===== config.mk =====
export PLATFORM = ihp-sg13g2
export DESIGN_NAME = logic_cluster_cfg_flat
export DESIGN_NICKNAME = d
export VERILOG_FILES = /design/src/rtl/cluster_cfg_pkg.sv /design/src/rtl/logic_cluster_cfg_if.sv /design/src/rtl/logic_element.sv /design/src/rtl/logic_cluster_cfg.sv /design/src/flat_wrapper.sv
export SDC_FILE = /design/constraint.sdc
export NUM_CORES = 1
export LEC_CHECK = 0
export ABC_AREA = 1
export BUFFER_PORTS_ARGS = -buffer_cell sg13g2_buf_2
export CAP_MARGIN = 20
export CORE_ASPECT_RATIO = 1.2
export CORE_MARGIN = 22
export CORE_UTILIZATION = 38
export CTS_CLUSTER_SIZE = 7
export DETAILED_ROUTE_END_ITERATION = 16
export MAX_ROUTING_LAYER = Metal4
export SYNTH_ARGS = -nofsm -noshare
export SYNTH_HDL_FRONTEND = slang
export SYNTH_SLANG_ARGS = --single-unit

===== constraint.sdc =====
create_clock -name clock -period 2.2 [get_ports clock]
set_input_delay 0.44 -clock clock [delete_from_list [all_inputs] [get_ports clock]]
set_output_delay 0.44 -clock clock [all_outputs]
set_load 0.005 [all_outputs]

===== src/rtl/cluster_cfg_pkg.sv =====
// Shared types and size derivations for the configurable logic cluster.
// Every block that needs the chain geometry computes it from these functions.
package cluster_cfg_pkg;

   typedef enum logic [1:0] {
      UNCONFIG = 2'd0,
      LOADING  = 2'd1,
      ACTIVE   = 2'd2
   } cfg_state_t;

   // Smallest width that can encode 'value' distinct codes.
   function automatic int clog2(input int value);
      int result;
      result = 0;
      for (int b = 0; b < 31; b++) begin
         if ((1 << b) < value) result = b + 1;
      end
      return result;
   endfunction

   function automatic int le_width(input int k, input int i, input int n);
      return (2 ** k) + 1 + k * clog2(i + n);
   endfunction

   function automatic int cfg_total(input int k, input int n, input int i);
      return n * le_width(k, i, n);
   endfunction

endpackage


===== src/rtl/logic_cluster_cfg_if.sv =====
// Configuration and logic I/O bundle of the cluster.
// The slave side is the cluster; the master side is whoever loads and drives it.
interface logic_cluster_cfg_if #(
   parameter int N = 4,
   parameter int I = 8
);
   logic         cfg_start;
   logic         cfg_valid;
   logic         cfg_bit;
   logic         cfg_out;
   logic         cfg_done;
   logic         active;
   logic [I-1:0] in;
   logic [N-1:0] out;

   modport master (
      output cfg_start, cfg_valid, cfg_bit, in,
      input  cfg_out, cfg_done, active, out
   );

   modport slave (
      input  cfg_start, cfg_valid, cfg_bit, in,
      output cfg_out, cfg_done, active, out
   );
endinterface


===== src/rtl/logic_element.sv =====
// One K-input LUT with an output flip-flop and a registered/combinational output mux.
module logic_element #(
   parameter int K = 4
) (
   input  logic            clock,
   input  logic            reset,
   input  logic            clear,
   input  logic            active,
   input  logic [2**K-1:0] truth,
   input  logic            reg_sel,
   input  logic [K-1:0]    sel_in,
   output logic            q,
   output logic            out
);

   logic lut;

   assign lut = truth[sel_in];

   // The flop only runs while the cluster is active, so a fresh load always starts from 0.
   always_ff @(posedge clock) begin
      if (reset || clear) begin
         q <= 1'b0;
      end else if (active) begin
         q <= lut;
      end else begin
         q <= 1'b0;
      end
   end

   assign out = reg_sel ? q : lut;

endmodule


===== src/rtl/logic_cluster_cfg.sv =====
// Serially configured cluster of N logic elements with input select muxes.
// The configuration chain also acts as a shift register for daisy-chained readback.
module logic_cluster_cfg
   import cluster_cfg_pkg::*;
#(
   parameter int K = 4,
   parameter int N = 4,
   parameter int I = 8
) (
   input logic                 clock,
   input logic                 reset,
   logic_cluster_cfg_if.slave  bus
);

   localparam int SEL_W     = clog2(I + N);
   localparam int LE_W      = le_width(K, I, N);
   localparam int CFG_TOTAL = cfg_total(K, N, I);
   localparam int TT_W      = 2 ** K;
   localparam int CNT_W     = clog2(CFG_TOTAL + 1);

   cfg_state_t             state;
   logic [CNT_W-1:0]       count;
   logic [CFG_TOTAL-1:0]   chain;
   logic                   done_r;
   logic                   active_r;
   logic [N-1:0]           le_q;
   logic [N-1:0]           le_out;
   logic [2**SEL_W-1:0]    src;

   // Configuration FSM: a start pulse always wins over data, and the last accepted
   // bit flips straight to ACTIVE with a one-cycle done pulse.
   always_ff @(posedge clock) begin
      if (reset) begin
         state    <= UNCONFIG;
         count    <= '0;
         chain    <= '0;
         done_r   <= 1'b0;
         active_r <= 1'b0;
      end else begin
         done_r <= 1'b0;
         if (bus.cfg_start) begin
            state    <= LOADING;
            count    <= '0;
            active_r <= 1'b0;
         end else begin
            case (state)
               LOADING: begin
                  if (bus.cfg_valid) begin
                     chain <= {chain[CFG_TOTAL-2:0], bus.cfg_bit};
                     if (count == CNT_W'(CFG_TOTAL - 1)) begin
                        state    <= ACTIVE;
                        count    <= '0;
                        done_r   <= 1'b1;
                        active_r <= 1'b1;
                     end else begin
                        count <= count + CNT_W'(1);
                     end
                  end
               end
               UNCONFIG, ACTIVE: begin
                  state <= state;
               end
               default: begin
                  state    <= UNCONFIG;
                  active_r <= 1'b0;
               end
            endcase
         end
      end
   end

   // Select sources: external inputs, then LE flop outputs, then constant zeros.
   // Only registered LE outputs are offered, which rules out combinational loops.
   always_comb begin
      src            = '0;
      src[I+N-1:0]   = {le_q, bus.in};
   end

   for (genvar j = 0; j < N; j++) begin : g_le
      logic [K-1:0] sel_in;

      always_comb begin
         sel_in = '0;
         for (int i = 0; i < K; i++) begin
            sel_in[i] = src[chain[j*LE_W + TT_W + 1 + i*SEL_W +: SEL_W]];
         end
      end

      logic_element #(.K(K)) u_le (
         .clock   (clock),
         .reset   (reset),
         .clear   (bus.cfg_start),
         .active  (active_r),
         .truth   (chain[j*LE_W +: TT_W]),
         .reg_sel (chain[j*LE_W + TT_W]),
         .sel_in  (sel_in),
         .q       (le_q[j]),
         .out     (le_out[j])
      );
   end

   assign bus.cfg_out  = chain[CFG_TOTAL-1];
   assign bus.cfg_done = done_r;
   assign bus.active   = active_r;
   assign bus.out      = active_r ? le_out : '0;

endmodule


===== src/flat_wrapper.sv =====
// flat-port wrapper written by rule: the top's interface ports become plain ports
module logic_cluster_cfg_flat import cluster_cfg_pkg::*;
#(
   parameter int K = 4,
   parameter int N = 4,
   parameter int I = 8
)
  (clock, reset, bus_cfg_start, bus_cfg_valid, bus_cfg_bit, bus_in, bus_cfg_out, bus_cfg_done, bus_active, bus_out);
  logic_cluster_cfg_if #(.N(N), .I(I)) bus_i ();
  input logic clock;
  input logic reset;
  input wire logic [$bits(bus_i.cfg_start)-1:0] bus_cfg_start;
  input wire logic [$bits(bus_i.cfg_valid)-1:0] bus_cfg_valid;
  input wire logic [$bits(bus_i.cfg_bit)-1:0] bus_cfg_bit;
  input wire logic [$bits(bus_i.in)-1:0] bus_in;
  output wire logic [$bits(bus_i.cfg_out)-1:0] bus_cfg_out;
  output wire logic [$bits(bus_i.cfg_done)-1:0] bus_cfg_done;
  output wire logic [$bits(bus_i.active)-1:0] bus_active;
  output wire logic [$bits(bus_i.out)-1:0] bus_out;
  assign bus_i.cfg_start = bus_cfg_start;
  assign bus_i.cfg_valid = bus_cfg_valid;
  assign bus_i.cfg_bit = bus_cfg_bit;
  assign bus_i.in = bus_in;
  assign bus_cfg_out = bus_i.cfg_out;
  assign bus_cfg_done = bus_i.cfg_done;
  assign bus_active = bus_i.active;
  assign bus_out = bus_i.out;
  logic_cluster_cfg #(.K(K), .N(N), .I(I)) u_core (.clock(clock), .reset(reset), .bus(bus_i));
endmodule

==> results of run 1 <==
-- placed cells by master, fill, tap and decap left out --
cell type / synthesis / routed
buf_8: 24 / 40
nor2_2: 8 / 8
inv_4: 9 / 10
inv_1: 148 / 159
inv_2: 7 / 7
nand2_1: 105 / 96
buf_16: 0 / 16
buf_1: 52 / 97
dfrbpq_2: 0 / 13
and2_1: 1 / 1
o21ai_1: 205 / 205
nand2_2: 6 / 15
nor2_1: 19 / 19
nor2b_1: 9 / 9
nand3_1: 165 / 165
nor3_1: 7 / 7
inv_8: 2 / 3
nor4_1: 2 / 2
nand4_1: 8 / 8
tiehi: 1 / 147
dfrbpq_1: 147 / 134
nor2b_2: 13 / 13
buf_4: 4 / 11
buf_2: 17 / 42
a21oi_1: 215 / 215
-- registers in the layout, indices dropped and copies added, names as in the netlist --
name                 flops
u_core.chain           132
u_core.state             2
u_core.count             8
u_core.g_le.u_le.q       4
u_core.bus.cfg_done      1
-- worst min-delay path by stage --
stage / start / endpoint / slack, ns / depth (start not counted)
6_report: reset / u_core.state[0] / 0.20 / 2
5_1_grt: reset / u_core.state[0] / 0.17 / 2
4_1_cts: reset / u_core.state[0] / 0.19 / 2
3_5_place_dp: u_core.chain[50] / u_core.chain[50] / 0.29 / 2
3_3_place_gp: u_core.chain[116] / u_core.chain[116] / 0.29 / 2
2_1_floorplan: u_core.chain[103] / u_core.chain[103] / 0.28 / 2
-- metrics by stage --
step	instance area (um^2)	setup WS [ns]	setup TNS, ns	utilization, %
2_1_floorplan	17200	0.4492	0	-
3_3_place_gp	17160	0.05435	0	40.99
3_5_place_dp	17160	0.03141	0	40.99
4_1_cts	18850	0.0009078	0	45.04
5_1_grt	19110	-0.1018	-0.2686	45.65
6_report	19110	0.03063	0	45.65
-- power groups by stage --
stage                     combinational, mW  clock, mW  sequential [mW]
final                                 0.621       3.13             3.82
after global placement                0.579          0             3.84
after CTS                             0.599       3.16             3.82
after detailed placement              0.588          0             3.84
after global routing                  0.702       3.30             3.83
after floorplan                       0.505          0             3.81
-- cell families (layout without fill, tap and decap cells) --
logic type	after synthesis	after routing	share of synthesized area (%)
compound gates	420	420	23.60
buf+inv	263	385	13.30
flops	147	147	44.61
other cells	1	147	0.04496
simple gates	343	343	18.44
-- cells in the mapped netlist, types with 9 or more instances --
library cell,instances
buf_1,52
dfrbpq_1,147
nand2_1,105
nor2_1,19
nor2b_2,13
nand3_1,165
buf_2,17
buf_8,24
o21ai_1,205
inv_4,9
a21oi_1,215
inv_1,148
nor2b_1,9
-- metal layers --
layer,GRT usage [%],vias up
Metal1,-,4444
Metal4,0.1192,0
Metal5,-,-
Metal2,16.11,3682
Metal3,10.95,239
-- cell type report --
class | count | area (um^2) | share of cell area, %
Sequential cell | 147 | 7225 | 37.82
Multi-Input combinational cell | 763 | 6820 | 35.70
Clock buffer | 49 | 1504 | 7.873
Timing Repair Buffer | 157 | 1410 | 7.379
Tie cell | 147 | 1067 | 5.584
Inverter | 166 | 1009 | 5.280
Clock inverter | 13 | 70.76 | 0.3704
-- what timing repair did --
item                                    4_1_cts  5_1_grt
resized for setup                            23       28
pin swaps                                     8       30
setup buffers                                 6       19
endpoints found under the setup margin        4        4
-- worst max-delay path: stages --
cell     delay, ns
buf_2         0.07
buf_1         0.19
buf_1         0.14
o21ai_1       0.11
nand3_1       0.10
nand3_1       0.07
nand2_1       0.11
inv_1         0.08
nand3_1       0.09
nand3_1       0.08
nand2_2       0.07
nor2b_2       0.06
nor2b_2       0.04
buf_2         0.07
==> impl_metrics.csv, run 1 <==
group,metric,value,unit
status,status,"finished with violations",
status,violations,"max-fanout violations",
route,drc_errors,0,
synth,synth_area_per_cell,13.75,um^2
worst_setup_path,r2r_slack,0.75,ns
floorplanning,die_width,232.2,um
sta,post-route-period-util,98.61,%
cts,hold_buffers,0,
route,firstDrtPassIters,4,
floorplanning,io_pins,20,
place,io_buffers,19,
min_path,hp-class,"input pin to flip-flop",
cts,path_clk_slew,0.03,ns
route,vias_per_cell,5.801,
worst_setup_path,critical_path_class,"input pin to output pin",
finish,drive_above_1_share,12.34,%
worst_setup_path,worst_setup_path_end_kind,"output pin",
global_routing,grt_pass1_wl,50100,um
finish,area_growth,18.35,%
worst_setup_path,reg2reg_from,"u_core.state[1]",
floorplanning,core-area,0.04186,mm^2
power,power.switching,1.422,mW
synth,ys_seq_area_share,44.61,%
flow_run,max_cap_viol_count,0,
cts,clk_path_buf_depth,3,
cts,clk_latency,0.37,ns
power,combinationalPowerShare,8.2,%
worst_setup_path,reg2reg_to,"u_core.chain[21]",
synth,synth.distinct_cells,23,
sta,setup_violations,0,
sta,rsz0062_at_grt,"true",
power,netSwitchingFraction,18.78,%
finish,antenna_cells,0,
synth,syn-instance-count,1174,
worst_setup_path,cp_max_fo,8,
route,drtIter0Drc,486,
place,gp_congestion,0.5897,
route,routed_wl,31330,um
global_routing,grt_max_degree,17,
worst_setup_path,cp-startpoint,"bus_in[2]",
synth,yosysTopAreaCellShare,44.61,%
power,internal_power,6.146,mW
worst_setup_path,r2r_cells,9,
cts,cts_tree,"built",
sta,worstMarginPinSlew,0.3321,ns
finish,fillCellCount,2590,
global_routing,antenna_found_initial,0,
route,ant_nets,0,
floorplanning,std_cell_rows,59,
synth,synth.largest_area_cell,"dfrbpq_1",
worst_setup_path,endpoint,"bus_out[0]",
route,highest_layer,"Metal4",
route,metal4WireLength,1144,um
power,ir_drop,10.87,mV
floorplanning,start_util,38.57,%
route,drt-metal2-wl,16210,um
route,wl_per_cell,21.72,um
floorplanning,dieArea,0.06263,mm^2
place,dp_hpwl,22970,um
cts,cts.sinks,147,
synth,yosys-top-cells-area,"dfrbpq_1 (45%), a21oi_1 (12%), o21ai_1 (12%)",
synth,syn_area,0.01614,mm^2
place,dp.cells,1355,
sta,finalCriticalPeriod,2.169,ns
cts,numCtsBuffers,49,
sta,hold_viol_final,0,
finish,fin_cells,1442,
global_routing,globalRouteOverflowTotal,0,
finish,layout.nets,1444,
cts,htreeDepth,5,
sta,clock_skew,0.006547,ns
sta,fmax,0.4610,GHz
worst_setup_path,worstSetupStartpointType,"input pin",
power,p_total,7.570,mW
worst_setup_path,crit_required,1.76,ns
worst_setup_path,cp_data_arrival_time,1.73,ns
power,p_leak,1511,nW
sta,drv_fanout,1,
route,metal3WireLength,13970,um
route,routed-via-count,8365,
floorplanning,n_tap_cell,0,
floorplanning,die_y,269.8,um
cts,cts_root_buffer,"buf_8",
synth,synth-seq-cells,147,
sta,finalMaxSlewViolations,0,
global_routing,grt_pass1_vias,8189,
synth,synth_ff_type,"dfrbpq_1",
power,power.share.sequential,50.4,%
sta,whs,0.2029,ns
global_routing,grt.total_usage,9.229,%
synth,yosys_warnings,1,
sta,maxSlewHeadroom,86.76,%
power,power_density,396.2,mW/mm^2
power,pwr-share-clk,41.4,%
Note: power is estimated with default switching activity, not from simulation.
==> run 2, diff against run 1 <==
--- a/config.mk
+++ b/config.mk
@@ -14,6 +14,8 @@
 export CTS_CLUSTER_SIZE = 7
 export DETAILED_ROUTE_END_ITERATION = 16
 export MAX_ROUTING_LAYER = Metal4
+export REMOVE_ABC_BUFFERS = 1
 export SYNTH_ARGS = -nofsm -noshare
 export SYNTH_HDL_FRONTEND = slang
+export SYNTH_HIERARCHICAL = 1
 export SYNTH_SLANG_ARGS = --single-unit
==> constraint.sdc (replaced) <==
create_clock -name clock -period 2.5 [get_ports clock]
set_input_delay 0.5 -clock clock [delete_from_list [all_inputs] [get_ports clock]]
set_output_delay 0.5 -clock clock [all_outputs]
set_load 0.005 [all_outputs]
==> run 2 against run 1 <==
Against the previous run: the flow finishes with violations (max-fanout violations, negative setup slack); sequential power shrank 12%; via count grew 5.5%; clock power shrank 12%; final area increased by 5.4%; clock skew is 0.0022 ns higher; register-to-register slack got worse by 0.81 ns; die area up 3.7%; worst setup slack lost 0.099 ns; flip-flop and latch count unchanged; wire length rose by 1.0%; critical path type is now input pin to flip-flop; critical endpoint is now u_core/g_le[3].u_le/q; largest cell class unchanged; largest power group unchanged.
==> impl_metrics.csv, run 2 <==
group,metric,value,unit
worst_setup_path,path_buf_inv,21,
cts,cts.sinks,147,
sta,hold_viol_final,0,
sta,finalCriticalPeriod,2.568,ns
finish,design_area,0.02014,mm^2
synth,synth_area_per_cell,13.55,um^2
floorplanning,n_tap_cell,0,
place,io_buffers,19,
min_path,hold_end,"u_core/chain[1]",
power,ir_drop,17.21,mV
status,status,"finished with violations",
cts,clk_path_buf_depth,3,
route,metal4WireLength,1772,um
sta,setup_violations,1,
sta,clock_skew,0.008740,ns
flow_run,max_cap_viol_count,0,
place,dpl_cell_area,0.01775,mm^2
worst_setup_path,worst_setup_path_end_kind,"flip-flop",
worst_setup_path,r2r_slack,-0.06,ns
finish,ff_latch_area,0.007214,mm^2
worst_setup_path,slowest_stage,"nand3_1",
synth,synth.largest_area_cell,"dfrbpq_1",
synth,ys_seq_area_share,42.69,%
finish,most-common-layout-cells,"o21ai_1 (214), inv_1 (203), a21oi_1 (196)",
finish,multiInputGateArea,0.007014,mm^2
floorplanning,die_y,274.8,um
worst_setup_path,crit_family,"buffers and inverters",
route,drc_errors,0,
cts,numCtsBuffers,49,
worst_setup_path,critical_path_class,"input pin to flip-flop",
cts,cts_tree,"built",
worst_setup_path,cp_common_cell,"buf_1",
floorplanning,die_width,236.3,um
synth,synth-seq-cells,147,
worst_setup_path,crit_required,2.75,ns
route,vias_per_cell,5.649,
global_routing,grt_pass1_vias,8055,
cts,htreeDepth,5,
power,p_leak,1560,nW
synth,synth_ff_type,"dfrbpq_1",
min_path,min_path_cells,2,
place,gp_congestion,0.5874,
power,power_density,338.7,mW/mm^2
floorplanning,start_util,38.74,%
route,metal3WireLength,12540,um
finish,layout_commonest_cell,"o21ai_1",
finish,area_growth,19.39,%
floorplanning,dieArea,0.06494,mm^2
worst_setup_path,r2r_cells,28,
route,highest_layer,"Metal4",
synth,yosys-top-cells-count,"o21ai_1 (214), inv_1 (200), a21oi_1 (199), nand2_1 (152), dfrbpq_1 (147)",
route,routed-via-count,8829,
finish,fillCellCount,2698,
global_routing,grt_pass1_wl,48460,um
worst_setup_path,cp_data_arrival_time,2.82,ns
route,firstDrtPassIters,4,
worst_setup_path,worstSetupStartpointType,"input pin",
min_path,hp-class,"flip-flop to flip-flop",
worst_setup_path,reg2reg_to,"u_core/g_le[3].u_le/q",
sta,rsz0062_at_grt,"true",
finish,largest_reg_flops,132,
min_path,worstHoldStart,"u_core/chain[1]",
place,dp_hpwl,22220,um
cts,cts_root_buffer,"buf_8",
floorplanning,io_pins,20,
cts,hold_buffers,0,
finish,largest_register,"u_core/chain",
sta,worst_slack,-0.06812,ns
synth,yosys_warnings,8,
floorplanning,std_cell_rows,60,
synth,syn_area,0.01687,mm^2
finish,drive_above_1_share,12.03,%
sta,worstMarginPinSlew,0.2078,ns
worst_setup_path,reg2reg_from,"u_core/g_le[2].u_le/q",
global_routing,grt.total_usage,8.491,%
global_routing,grt_max_degree,17,
finish,antenna_cells,0,
sta,drv_fanout,1,
sta,post-route-period-util,102.7,%
route,wl_per_cell,20.24,um
route,ant_nets,0,
worst_setup_path,slowest_delay,0.13,ns
synth,yosysTopAreaCellShare,42.69,%
route,drtIter0Drc,526,
finish,fin_cells,1563,
worst_setup_path,cp_max_fo,5,
synth,syn-instance-count,1245,
status,violations,"max-fanout violations, negative setup slack",
sta,fmax,0.3894,GHz
place,dp.cells,1440,
route,routed_wl,31640,um
power,p_total,6.821,mW
synth,synth.distinct_cells,25,
global_routing,antenna_found_initial,0,
synth,yosys-top-cells-area,"dfrbpq_1 (43%), o21ai_1 (12%), a21oi_1 (11%)",
global_routing,globalRouteOverflowTotal,0,
cts,clk_latency,0.37,ns
route,drt-metal2-wl,17330,um
finish,top_regs,"u_core/chain x132, u_core/count x8, u_core/g_le.u_le/q x4",
sta,finalMaxSlewViolations,0,
floorplanning,core-area,0.04355,mm^2
sta,maxSlewHeadroom,91.71,%
finish,layout.nets,1565,
synth,yosysMostFrequentCell,"o21ai_1",
cts,path_clk_slew,0.03,ns
run 2: changes by cell type after synthesis, sizes merged, moves of 9 or more:
cell	change
nand3	-38
nor2b	-14
inv	+39
nand2b	+16
nor2	+10
o21ai	+9
nand2	+60
run 2: what timing repair did:
action | in CTS | in global routing
resized for setup | 10 | 64
pin swaps | 0 | 22
setup buffers | 0 | 63
hold endpoints to repair | 0 | 0
endpoints found under the setup margin | 4 | 4
gates cloned | 0 | 0
run 2: cells by family (layout without fill, tap and decap cells):
| family | after synthesis | after routing | synth area share [%] |
|---|---|---|---|
| AO/OA/AOI/OAI | 421 | 421 | 22.90 |
| buffers and inverters | 303 | 479 | 15.93 |
| AND/OR/NAND/NOR | 369 | 369 | 18.26 |
| other | 5 | 147 | 0.2151 |
| flip-flops | 147 | 147 | 42.69 |
run 2: worst reg2reg max path: cells and delay by family, from the launching register on:
family / cells / stage delay, ns
flip-flops: 1 / 0.23
AND/OR/NAND/NOR: 5 / 0.39
buffers and inverters: 19 / 1.52
AO/OA/AOI/OAI: 4 / 0.31
run 2: worst max path at each step:
stage                          start                     to  slack (ns)  cells past startpoint
4_1_cts                    bus_in[7]             bus_out[2]       0.002                     20
6_report                   bus_in[4]  u_core/g_le[3].u_le/q       -0.07                     31
3_3_place_gp               bus_in[6]             bus_out[2]        0.03                     18
3_5_place_dp               bus_in[6]             bus_out[2]      -0.008                     18
5_1_grt        u_core/g_le[2].u_le/q  u_core/g_le[3].u_le/q       -0.26                     28
2_1_floorplan          bus_cfg_valid        u_core/chain[0]       -0.50                      5
run 2: area by class of cell:
| cell class | count | share of cell area (%) |
|---|---|---|
| sequential | 147 | 35.82 |
| multi-input combinational | 790 | 34.83 |
| timing repair buffer | 212 | 10.29 |
| clock buffer | 49 | 7.468 |
| inverter | 205 | 5.946 |
| tie | 147 | 5.297 |
| clock inverter | 13 | 0.3514 |
run 2: power breakdown:
part | internal, mW | switching [mW]
clock network | 1.91 | 0.857
registers | 3.31 | 0.0576
logic | 0.281 | 0.407
run 2: routing by layer:
| layer | track usage, % | vias to the layer above |
|---|---|---|
| Metal1 | - | 4652 |
| Metal2 | 15.96 | 3890 |
| Metal5 | - | - |
| Metal3 | 9.190 | 287 |
| Metal4 | 0.1397 | 0 |
run 2: stage by stage:
step	hold WS [ns]	utilization (%)	setup WS (ns)	TNS [ns]
after floorplan	0.2765	-	-0.5013	-66.18
after global placement	0.2896	40.75	0.02846	0
after detailed placement	0.2893	40.75	-0.007658	-0.007658
after CTS	0.2995	44.46	0.001540	0
after global routing	0.3155	46.25	-0.2586	-0.5862
final	0.2963	46.25	-0.06812	-0.06812
==> run 3, diff against run 2 <==
--- a/config.mk
+++ b/config.mk
@@ -10,7 +10,7 @@
 export CAP_MARGIN = 20
 export CORE_ASPECT_RATIO = 1.2
 export CORE_MARGIN = 22
-export CORE_UTILIZATION = 38
+export CORE_UTILIZATION = 45
 export CTS_CLUSTER_SIZE = 7
 export DETAILED_ROUTE_END_ITERATION = 16
 export MAX_ROUTING_LAYER = Metal4
==> run 3 against run 2 <==
Against the previous run: the flow finishes with violations (max-fanout violations); wire length down 3.2%; utilization up 7.6 points; die area down 13%; first-iteration DRC count down 19%; final area down 1.8%; largest cell class unchanged; clock power about the same; fmax up 6.7%; via count down 4.5%.
==> impl_metrics.csv, run 3 (synthesized netlist as in run 2, its figures left out) <==
group,metric,value,unit
worst_setup_path,crit_required,2.00,ns
global_routing,grt_max_degree,17,
route,vias_per_cell,5.555,
cts,htreeDepth,5,
floorplanning,io_pins,20,
sta,fmax,0.4156,GHz
floorplanning,core-area,0.03672,mm^2
sta,clock_skew,0.005074,ns
sta,post-route-period-util,96.25,%
global_routing,grt_pass1_vias,8063,
global_routing,antenna_found_initial,0,
place,dp_slack,-0.06333,ns
sta,drv_fanout,1,
route,drtIter0Drc,428,
finish,most-common-layout-cells,"o21ai_1 (214), inv_1 (199), a21oi_1 (197)",
sta,rsz0062_at_grt,"true",
sta,worst_slack,0.09375,ns
finish,layout_commonest_cell,"o21ai_1",
route,firstDrtPassIters,5,
route,drc_errors,0,
worst_setup_path,cp_data_arrival_time,1.91,ns
cts,hold_buffers,0,
sta,final.setup.tns,0,ns
global_routing,grt.total_usage,10.06,%
flow_run,max_cap_viol_count,0,
route,routed_wl,30640,um
finish,area_growth,17.26,%
sta,maxSlewHeadroom,88.46,%
power,p_leak,1155,nW
power,ir_drop,8.339,mV
place,io_buffers,19,
floorplanning,start_util,45.93,%
status,status,"finished with violations",
cts,cts_root_buffer,"buf_8",
sta,worstMarginPinSlew,0.2893,ns
finish,largest_register,"u_core/chain",
route,routed-via-count,8432,
finish,antenna_cells,0,
route,wl_per_cell,20.18,um
cts,clk_path_buf_depth,3,
finish,largest_reg_flops,132,
global_routing,globalRouteOverflowTotal,0,
floorplanning,die_width,220.7,um
floorplanning,n_tap_cell,0,
cts,path_clk_slew,0.02,ns
worst_setup_path,cp_max_fo,7,
worst_setup_path,worst_setup_path_end_kind,"output pin",
finish,top_regs,"u_core/chain x132, u_core/count x8, u_core/g_le.u_le/q x4",
global_routing,grt_pass1_wl,49100,um
place,gp_congestion,0.5816,
route,ant_nets,0,
floorplanning,dieArea,0.05653,mm^2
min_path,hp-class,"flip-flop to flip-flop",
cts,cts_tree,"built",
sta,setup_violations,0,
finish,layout.nets,1520,
cts,clk_latency,0.37,ns
sta,finalCriticalPeriod,2.406,ns
finish,drive_above_1_share,12.98,%
worst_setup_path,worstSetupStartpointType,"input pin",
sta,hold_viol_final,0,
status,violations,"max-fanout violations",
worst_setup_path,critical_path_class,"input pin to output pin",
cts,numCtsBuffers,49,
sta,finalMaxSlewViolations,0,
floorplanning,die_y,256.1,um
cts,cts.sinks,147,
power,power_density,341.2,mW/mm^2
place,dp_hpwl,22790,um
floorplanning,std_cell_rows,55,
run 3: cell types whose count changed in the layout (fill, tap and decap cells not counted), sizes merged:
cell,previous run,this run
buf,261,216
run 3: path summary, 6_finish.rpt:
kind,startpoint,to,slack [ns],cells past startpoint
worst max-delay path,bus_in[6],bus_out[2],0.09,21
worst max register to register,u_core/state[1],u_core/chain[128],0.91,10
worst min-delay path,u_core/chain[74],u_core/chain[74],0.30,2
worst min register to register,u_core/chain[74],u_core/chain[74],0.30,2
run 3: through the flow:
| step | power (mW) | instances | hold slack, ns | cell area [um^2] | util, % |
|---|---|---|---|---|---|
| 3_3_place_gp | 3.928 | 1444 | 0.2873 | 17660 | 48.08 |
| 3_5_place_dp | 3.937 | 1444 | 0.2909 | 17660 | 48.08 |
| 6_report | 6.749 | 1518 | 0.2970 | 19780 | 53.86 |
| 2_1_floorplan | 3.783 | 1289 | 0.2765 | 16380 | - |
| 5_1_grt | 6.985 | 1518 | 0.2866 | 19780 | 53.86 |
| 4_1_cts | 6.735 | 1506 | 0.2928 | 19290 | 52.53 |
run 3: final cells by class:
| cell class | count | area, um^2 |
|---|---|---|
| fill | 2146 | 16940 |
| sequential | 147 | 7218 |
| multi-input combinational | 790 | 7009 |
| timing repair buffer | 167 | 1689 |
| clock buffer | 49 | 1504 |
| inverter | 205 | 1223 |
| tie | 147 | 1067 |
| clock inverter | 13 | 70.76 |
run 3: critical path, stage by stage:
cell and delay, ns:
buf_2 0.07, inv_4 0.04, buf_8 0.08, buf_1 0.06, a21oi_1 0.06, o21ai_1 0.05
nand3_1 0.10, nand3_1 0.06, nand2_2 0.11, buf_8 0.12, inv_8 0.03, nand2_2 0.05
a21oi_2 0.06, nand2b_1 0.07, nand3_1 0.10, nand2_1 0.07, nand2_1 0.07, nand2_2 0.05
nand2_2 0.05, inv_2 0.05, buf_8 0.07
run 3: power by group:
group          switching, mW  total (mW)  internal (mW)
sequential            0.0573        3.36           3.31
clock                  0.864        2.78           1.91
combinational          0.371       0.611          0.239
run 3: per-layer routing:
metal	global-route usage [%]	vias up	wire [um]
Metal1	-	4563	-
Metal2	19.42	3691	17200
Metal3	10.50	178	12380
Metal4	0.1408	0	1051
Metal5	-	-	0
run 3: what timing repair did:
action,4_1_cts,5_1_grt
resized for setup,16,73
hold endpoints to repair,0,0
setup buffers,0,12
setup endpoints to repair,4,4
pin swaps,0,22
cloned,0,0
